<file path="src/rtl/sort_out_serializer.sv">
// Output stage of the four-element sort pipeline: buffers sorted groups in a
// small FIFO and streams their elements out one per val/rdy transfer.
module sort_out_serializer #(
    parameter int unsigned p_nbits = 8,
    parameter int unsigned p_depth = 4
) (
    input  logic                       clk,
    input  logic                       reset,
    input  logic                       in_val,
    input  logic [p_nbits-1:0]         in0,
    input  logic [p_nbits-1:0]         in1,
    input  logic [p_nbits-1:0]         in2,
    input  logic [p_nbits-1:0]         in3,
    output logic                       out_val,
    input  logic                       out_rdy,
    output logic [p_nbits-1:0]         out_msg,
    output logic [1:0]                 out_idx,
    output logic                       out_last,
    output logic [$clog2(p_depth):0]   count,
    output logic                       overflow
);

    localparam int unsigned AW = $clog2(p_depth);
    localparam int unsigned CW = AW + 1;

    logic [p_nbits-1:0] r_mem [p_depth][4];
    logic [AW-1:0]      r_wptr;
    logic [AW-1:0]      r_rptr;
    logic [CW-1:0]      r_count;
    logic [1:0]         r_idx;
    logic               r_overflow;

    logic w_val;
    logic w_xfer;
    logic w_pop;
    logic w_full;
    logic w_push;
    logic w_drop;

    always_comb begin
        w_val  = (r_count != '0);
        w_xfer = w_val && out_rdy;
        w_pop  = w_xfer && (r_idx == 2'd3);
        w_full = (r_count == CW'(p_depth));
        // A final-element pop frees the head slot in time for a same-cycle write.
        w_push = in_val && (!w_full || w_pop);
        w_drop = in_val && w_full && !w_pop;
    end

    always_ff @(posedge clk) begin
        if (w_push && reset) begin
            r_mem[r_wptr][0] <= in0;
            r_mem[r_wptr][1] <= in1;
            r_mem[r_wptr][2] <= in2;
            r_mem[r_wptr][3] <= in3;
        end
    end

    always_ff @(posedge clk) begin
        if (!reset) begin
            r_wptr     <= '0;
            r_rptr     <= '0;
            r_count    <= '0;
            r_idx      <= 2'd0;
            r_overflow <= 1'b0;
        end else begin
            if (w_push) begin
                r_wptr <= r_wptr + AW'(1);
            end
            if (w_pop) begin
                r_rptr <= r_rptr + AW'(1);
            end
            if (w_xfer) begin
                r_idx <= r_idx + 2'd1;
            end
            case ({w_push, w_pop})
                2'b10:   r_count <= r_count + CW'(1);
                2'b01:   r_count <= r_count - CW'(1);
                default: r_count <= r_count;
            endcase
            if (w_drop) begin
                r_overflow <= 1'b1;
            end
        end
    end

    always_comb begin
        out_val  = w_val;
        out_msg  = w_val ? r_mem[r_rptr][r_idx] : '0;
        out_idx  = r_idx;
        out_last = (r_idx == 2'd3);
        count    = r_count;
        overflow = r_overflow;
    end

`ifndef SYNTHESIS
    always @(posedge clk) begin
        if (reset) begin
            assert (!$isunknown(in_val));
            assert (!$isunknown(out_val));
            assert (!$isunknown(out_rdy));
        end
    end
`endif

endmodule

</file>
<file path="config.mk">
export PLATFORM = ihp-sg13g2
export DESIGN_NAME = sort_out_serializer
export DESIGN_NICKNAME = d
export VERILOG_FILES = /design/src/rtl/sort_out_serializer.sv
export SDC_FILE = /design/constraint.sdc
export NUM_CORES = 1
export LEC_CHECK = 0
export ABC_AREA = 1
export BUFFER_PORTS_ARGS = -buffer_cell sg13g2_buf_4
export CAP_MARGIN = 20
export CORE_UTILIZATION = 40
export DETAILED_ROUTE_END_ITERATION = 12
export PLACE_DENSITY_LB_ADDON = 0.2
export SLEW_MARGIN = 20
export SYNTH_ARGS = -nofsm -noshare
export SYNTH_HDL_FRONTEND = slang
export SYNTH_SLANG_ARGS = --single-unit
</file>
<file path="constraint.sdc">
create_clock -name clk -period 1.4 [get_ports clk]
set_clock_uncertainty 0.1 [all_clocks]
set_input_delay 0.28 -clock clk [delete_from_list [all_inputs] [get_ports clk]]
set_output_delay 0.28 -clock clk [all_outputs]
set_load 0.01 [all_outputs]
</file>
### Word-level counts from Yosys, hierarchy flattened

Memory sizes are Yosys's and may differ from the RTL's. A register that Yosys moved wholly into a read port is not among the register bits.
Index checks and enable logic that the tools add are counted.

* register bits: 10
* bits in writable memories: 128
* input port bits: 36
* output and inout port bits: 16
* word-level logic and storage cells: 37
* memories: 1

Memories
* r_mem: words 4, bits a word 32, rd ports 1, clocked after memory_dff 1, write ports 1, RTL line 26 `logic [p_nbits-1:0] r_mem [p_depth][4];`

* add/subtract/negate cells: 5
* order comparisons: 1
* equal/unequal tests: 4
* muxes and demuxes: 9
* bitwise gates (word level): 1
* reductions and logical operators: 11

Operators with widths (number)
* $mux 8: 3
* $bmux 8 s2: 1
* $add 2x1->2 const B: 3
* $logic_and 1x1->1: 6
* $pmux 3 s2: 1
* $eq 2x2->1 const B: 2
* $mux 2: 2
* $add 3x1->3 const B: 1
* $eq 3x3->1 const B: 1
* $ge 3x3->1 const B: 1
* $not 2->3: 1
* $reduce_bool 3->1: 1
* $sub 3x1->3 const B: 1
* $eq 2x1->1 const B: 1
* $logic_not 1->1: 2
* $mux 1: 2
* $reduce_bool 2->1: 1
* $logic_or 1x1->1: 1

### Logic depth before layout (Yosys ltp)

Gate-level depths: netlist of run 1.

* depth in word-level cells: 8
* depth in mapped cells: 13
* gate-level depth less buffers: 9

### Worst setup path after synthesis of run 1

No wires, ideal clock.

* kind: register to register
* start point: register r_idx[0], in the netlist out_idx[0]
* end point: memory r_mem[1][11] in the netlist's numbering
* library setup time: 0.119 ns
* arrival: 1.163 ns
* required time: 1.181 ns
* slack: 0.018 ns
* cell stages (with the launch flop): 14
* path buffers: 4
* clock period less this slack: 1.382 ns
* path through: dfrbpq_1 -> buf_8 -> nand2_2 -> inv_4 -> nand3_1 -> buf_4 -> nand2b_2 -> nand2_2 -> nor2_2 -> buf_8 -> nand2_2 -> buf_8 -> nand2_2 -> nand2_1

* cells in the longest elaborated chain, start to end: 7

RTL lines
* from (decl): RTL line 30 `logic [1:0] r_idx;`
* from (signal assigned): RTL line 74 `r_idx <= r_idx + 2'd1;`
* $eq 2x2->1
* named net out_last: RTL line 18 `output logic out_last,`
* $logic_and 1x1->1: RTL line 43 `w_pop = w_xfer && (r_idx == 2'd3);`
* $logic_or 1x1->1: RTL line 46 `w_push = in_val && (!w_full || w_pop);`
* $logic_and 1x1->1: RTL line 46
* $logic_and 1x1->1: RTL line 51 `if (w_push && reset) begin`
* $mux 1: RTL line 51
* $mux 1 (not written as such): RTL line 54 `r_mem[r_wptr][2] <= in2;`
* to (decl): RTL line 26

The timed path passes the listed nets, and every way through them passes these cells.

==> summary.txt, run 1 <==
Total power draw: 13.35 mW
Yosys reg bits: 140
DR vias: 6676
Top Family by Delay on Critical Path: buffers and inverters
Failing checks: max-fanout violations, negative setup slack
Critical path fanouts, max: 8
Root buffer cell: buf_8
Final setup vio count: 23
Total number of yosys warnings: 1
Final setup TNS: -2.646 ns
Worst reg2reg endpoint: r_mem[2][14]
Crit Path Class: register to primary output
Normalized max-slew margin: 91.05%
Min-delay src: in_val
Most common cell after layout, fill and taps aside: tiehi
Core Region: 33270 um^2
Post-DP HPWL: 21650 um
Wire per inst: 23.00 um
DRC: 0
R2R Setup Slk: -0.02 ns
Worst R2R Start: out_idx[0]
Vias in the first global route: 6986
Routed WL: 29280 um
Clock-pin slew of the registers on the worst-case setup and hold paths: 0.03 ns
CP Cell Sequence: inv_4, buf_8, buf_2, a21oi_1, o21ai_1, a21oi_1, nor2_1, buf_2, a21oi_2, buf_8
Initial drt markers: 265
Worst slew pin tran: 0.2245 ns
Setup crit end kind: primary output
Grt total ovfl: 0
Crit start category: register
R2r worst-path depth: 13
Metal3 usage: 13.59%
CP required: 1.02 ns
Leakage: 1021 nW
Starting Density: 40.67%
Final std cells w/o fill: 1273
Final hold violation count: 0
Slowest cell on crit path: dfrbpq_2
Post-synthesis average cell area: 15.00 um^2
Routing usage on Metal2: 19.63%
Maximum clock frequency: 0.5753 GHz
Cell variety after synth: 21
Status: finished with violations
Slew Limit Fails: 0
Boundary pin count: 52
Sequential cell area: 6864 um^2
Pre-CTS WS: -0.1458 ns
Port Buf Inserts: 51
WP buf/inv: 5
DRT antenna net count: 0
Worst VDD drop: 0.02309 V
Syn Inst Count: 902
Min Tclk post-route: 1.738 ns
CTS H-tree depth: 5
Metal4 usage: 0%
Crit path DAT: 1.36 ns
DRT Pass-1 Iters: 4
CTS buffer count: 49
Cells on Worst Hold Path: 3
Total track usage: 8.156%
Register area share after synthesis: 50.69%
Final hold slack: 0.02064 ns
N_taps: 0
CTS tree: done
RSZ-0062 raised after global routing: true
Max-fanout violation count: 1
Setup ws final: -0.3383 ns
Die Footprint: 47920 um^2
Max stage delay on crit path: 0.19 ns
GRT busiest layer: Metal2
Site row count: 48
Final Core Density: 58.45%
Post-Syn Area: 13530 um^2
Largest net degree at the start of global routing: 17
DR vias/cell: 5.244
Gp weighted congestion: 0.4768
Worst min path class: primary input to register
Placed Instances: 1167
Final #Nets: 1299
Tcrit/Tclk final: 124.2%
Share of cells above drive strength 1: 28.75%
Most frequent cells in the layout: 140 x tiehi, 137 x dfrbpq_1, 133 x nand2_1
Die Ht: 218.9 um
Fillers: 1793
Clock Path Buffers: 3
Clk sinks: 140
Sink of the worst hold path: overflow
Area of the multi-input gates: 5741 um^2
Die W: 218.9 um
Worst-Skew Late Latency: 0.37 ns
First-pass GRT wire length: 45090 um
P&R area growth vs syn: 43.73%
Total power density per cell area: 686.5 nW/um^2
Final instance area: 19450 um^2
Antenna violations before repair: 0
Max-Cap Viols: 0
Ant. Diodes: 0
Placement Cell Area: 16150 um^2
cells in the mapped netlist:
master	instances	area share [%]
a21oi_1	76	5.1
buf_2	8	0.54
nand2_1	147	7.9
nor2_1	27	1.4
xnor2_1	1	0.11
inv_1	80	3.2
buf_1	37	2.0
nor2_2	2	0.16
inv_4	1	0.080
nand2b_2	1	0.11
nand4_1	3	0.24
nand3_1	124	8.3
dfrbpq_1	140	51
tiehi	1	0.054
o21ai_1	83	5.6
buf_4	1	0.11
nor3_1	5	0.34
nor2b_1	4	0.27
buf_8	16	2.8
nand2_2	96	7.7
nand2b_1	49	3.3
report_power, final:
part           switching, mW  internal [mW]
sequential             0.356           6.56
clock                   1.46           3.41
combinational          0.757          0.813
total                   2.57           10.8
worst register-to-register path, delay by kind of cell (launching register included):
family,cells,stage delay [ns]
buffers and inverters,5,0.45
flip-flops,1,0.20
AND/OR/NAND/NOR,8,0.56
layout make-up:
| cell class | instances | share of cell area [%] |
|---|---|---|
| flip-flops and latches | 140 | 35.30 |
| multi-input cells | 618 | 29.52 |
| repair buffers | 233 | 19.53 |
| tie cells | 140 | 5.225 |
| clock inverters | 12 | 0.3359 |
| clock buffers | 49 | 7.735 |
| inverters | 81 | 2.361 |
kinds of logic after synthesis:
kind of cell           Yosys count  share of synthesized area [%]
buffers and inverters          143                          8.717
AO/OA/AOI/OAI                  159                          10.66
AND/OR/NAND/NOR                458                          29.77
flip-flops                     140                          50.69
other                            1                        0.05364
XOR/XNOR                         1                         0.1073
worst max-delay path by stage:
stage / to / slack, ns / cells after the start
2_1_floorplan: r_mem[1][11] / 0.02 / 13
3_3_place_gp: out_msg[1] / -0.11 / 9
3_5_place_dp: out_msg[1] / -0.15 / 9
4_1_cts: out_msg[4] / -0.36 / 9
5_1_grt: out_msg[6] / -0.44 / 10
6_report: out_msg[6] / -0.34 / 10
flip-flops by register name, indices dropped and copies added (netlist names), named ones only:
| register | cells |
|---|---|
| overflow | 1 |
| count | 3 |
| out_idx | 2 |
| r_mem | 128 |
| r_rptr | 2 |
| r_wptr | 2 |
routing by layer:
layer | wire length, um | up-vias
Metal5 | 0 | -
Metal4 | 750 | 0
Metal3 | 13120 | 98
Metal2 | 15410 | 2953
Metal1 | - | 3625
timing repair:
| action | CTS | global route |
|---|---|---|
| hold endpoints to repair | 123 | 0 |
| hold buffers | 34 | 0 |
| resized for setup | 107 | 51 |
| pin swaps | 20 | 15 |
| setup buffers | 6 | 5 |
| setup endpoints to repair | 123 | 135 |
Power figures use the tool's default switching activity.
==> inputs of run 2 (changes only) <==
--- a/config.mk
+++ b/config.mk
@@ -8,6 +8,7 @@
 export ABC_AREA = 1
 export BUFFER_PORTS_ARGS = -buffer_cell sg13g2_buf_4
 export CAP_MARGIN = 20
+export CORE_MARGIN = 22
 export CORE_UTILIZATION = 40
 export DETAILED_ROUTE_END_ITERATION = 12
 export PLACE_DENSITY_LB_ADDON = 0.2
==> run 2 against run 1 <==
Count of clock-buffer cells in the layout unchanged; clock power is essentially flat; worst hold slack worse by 0.0017 ns; core utilization grew 2.2 points; critical path depth shrank 1; final cell count increased by 0.86%; highest routed layer unchanged; routed wire length up 1.4%; critical endpoint is now out_msg[4]; the run still ends with max-fanout violations, negative setup slack unresolved; total power grew 0.99%; design area up 3.7%; via count is 2.0% lower; combinational power increased by 8%; maximum frequency up 0.24%; largest cell class unchanged.
==> summary.txt, run 2 (same netlist as run 1, synthesis figures left out) <==
Status: finished with violations
Failing checks: max-fanout violations, negative setup slack
Final hold slack: 0.01889 ns
Gp weighted congestion: 0.4941
Final hold violation count: 0
Max-fanout violation count: 1
Final #Nets: 1310
DRT antenna net count: 0
Critical path fanouts, max: 7
Crit path DAT: 1.35 ns
Crit start category: register
CP required: 1.02 ns
Post-DP HPWL: 21750 um
Worst min path class: primary input to register
DRC: 0
DR vias/cell: 5.097
Die W: 227.9 um
Worst slew pin tran: 0.2693 ns
Final instance area: 20170 um^2
Port Buf Inserts: 51
Largest Register: r_mem
Routed WL: 29700 um
Crit Path Class: register to primary output
Die Ht: 227.9 um
Max stage delay on crit path: 0.20 ns
Final setup TNS: -3.799 ns
Leakage: 998.2 nW
Initial drt markers: 242
Root buffer cell: buf_8
Most common cell after layout, fill and taps aside: nand2_2
Wire per inst: 23.13 um
DRT Pass-1 Iters: 4
N_taps: 0
Slew Limit Fails: 0
CTS buffer count: 49
Setup crit end kind: primary output
Clock Path Buffers: 3
Largest register FFs: 128
Antenna violations before repair: 0
Vias in the first global route: 6788
CTS H-tree depth: 5
Die Footprint: 51950 um^2
RSZ-0062 raised after global routing: true
Placement Cell Area: 16210 um^2
Site row count: 48
Largest net degree at the start of global routing: 17
Worst-Skew Late Latency: 0.37 ns
Core Region: 33270 um^2
Boundary pin count: 52
Min Tclk post-route: 1.734 ns
Maximum clock frequency: 0.5766 GHz
Total power density per cell area: 668.3 nW/um^2
Max-Cap Viols: 0
Slowest cell on crit path: dfrbpq_2
Normalized max-slew margin: 89.26%
Clk sinks: 140
Grt total ovfl: 0
Most frequent cells in the layout: 153 x nand2_2, 140 x tiehi, 138 x dfrbpq_1
Clock-pin slew of the registers on the worst-case setup and hold paths: 0.03 ns
Fillers: 1734
Tcrit/Tclk final: 123.9%
First-pass GRT wire length: 45220 um
CTS tree: done
CP Cell Sequence: inv_4, buf_8, buf_16, buf_16, o21ai_1, o21ai_1, a21oi_2, a21oi_2, buf_8
Total track usage: 7.612%
Worst VDD drop: 0.01207 V
P&R area growth vs syn: 49.11%
DR vias: 6545
Share of cells above drive strength 1: 32.48%
Starting Density: 40.67%
Ant. Diodes: 0
Final setup vio count: 65
Setup ws final: -0.3342 ns
## run 2: what timing repair did
action	in CTS	in global routing
resized for setup	82	152
hold endpoints to repair	123	0
setup endpoints to repair	92	130
hold buffers	34	0
setup buffers	11	18
pin swaps	17	25
## run 2: per-layer routing
| layer | GRT usage, % | up-vias | wire [um] |
|---|---|---|---|
| Metal2 | 18.96 | 2806 | 16350 |
| Metal4 | 0 | 0 | 511 |
| Metal5 | 0 | - | 0 |
| Metal1 | - | 3644 | - |
| Metal3 | 12.23 | 95 | 12830 |
## run 2: worst paths after layout
| kind | start | end | slack, ns | cells past startpoint |
|---|---|---|---|---|
| worst min register to register | r_mem[1][3] | r_mem[1][3] | 0.18 | 2 |
| worst max-delay path | register | out_msg[4] | -0.33 | 9 |
| worst max register to register | out_idx[1] | r_mem[1][0] | -0.04 | 13 |
| worst min-delay path | in_val | overflow | 0.02 | 3 |
## run 2: area by class of cell
class,count,area (um^2),area share [%]
flip-flops and latches,140,6862,34.01
multi-input cells,618,5929,29.39
repair buffers,244,4336,21.49
clock buffers,49,1504,7.456
tie cells,140,1016,5.036
inverters,81,460.9,2.284
clock inverters,12,65.32,0.3238
## run 2: where the power goes
part	internal [mW]	switching, mW
sequential	6.56	0.357
clock	3.41	1.47
combinational	0.892	0.795
## run 2: critical path: cells and delay by family (launching register included)
kind                   cells  cell delay [ns]
AOI/OAI and AO/OA          4             0.41
buffers and inverters      5             0.38
DFF                        1             0.20
## run 2: through the flow
step / power (mW) / setup slack, ns / utilization, % / std cells
after global routing: 13.97 / -0.4295 / 60.64 / 1284
final: 13.48 / -0.3342 / 60.64 / 1284
after detailed placement: 8.285 / -0.1334 / 48.72 / 1165
after floorplan: 7.752 / 0.01779 / - / 1041
after global placement: 8.254 / -0.1388 / 48.70 / 1164
after CTS: 13.32 / -0.3666 / 57.10 / 1271
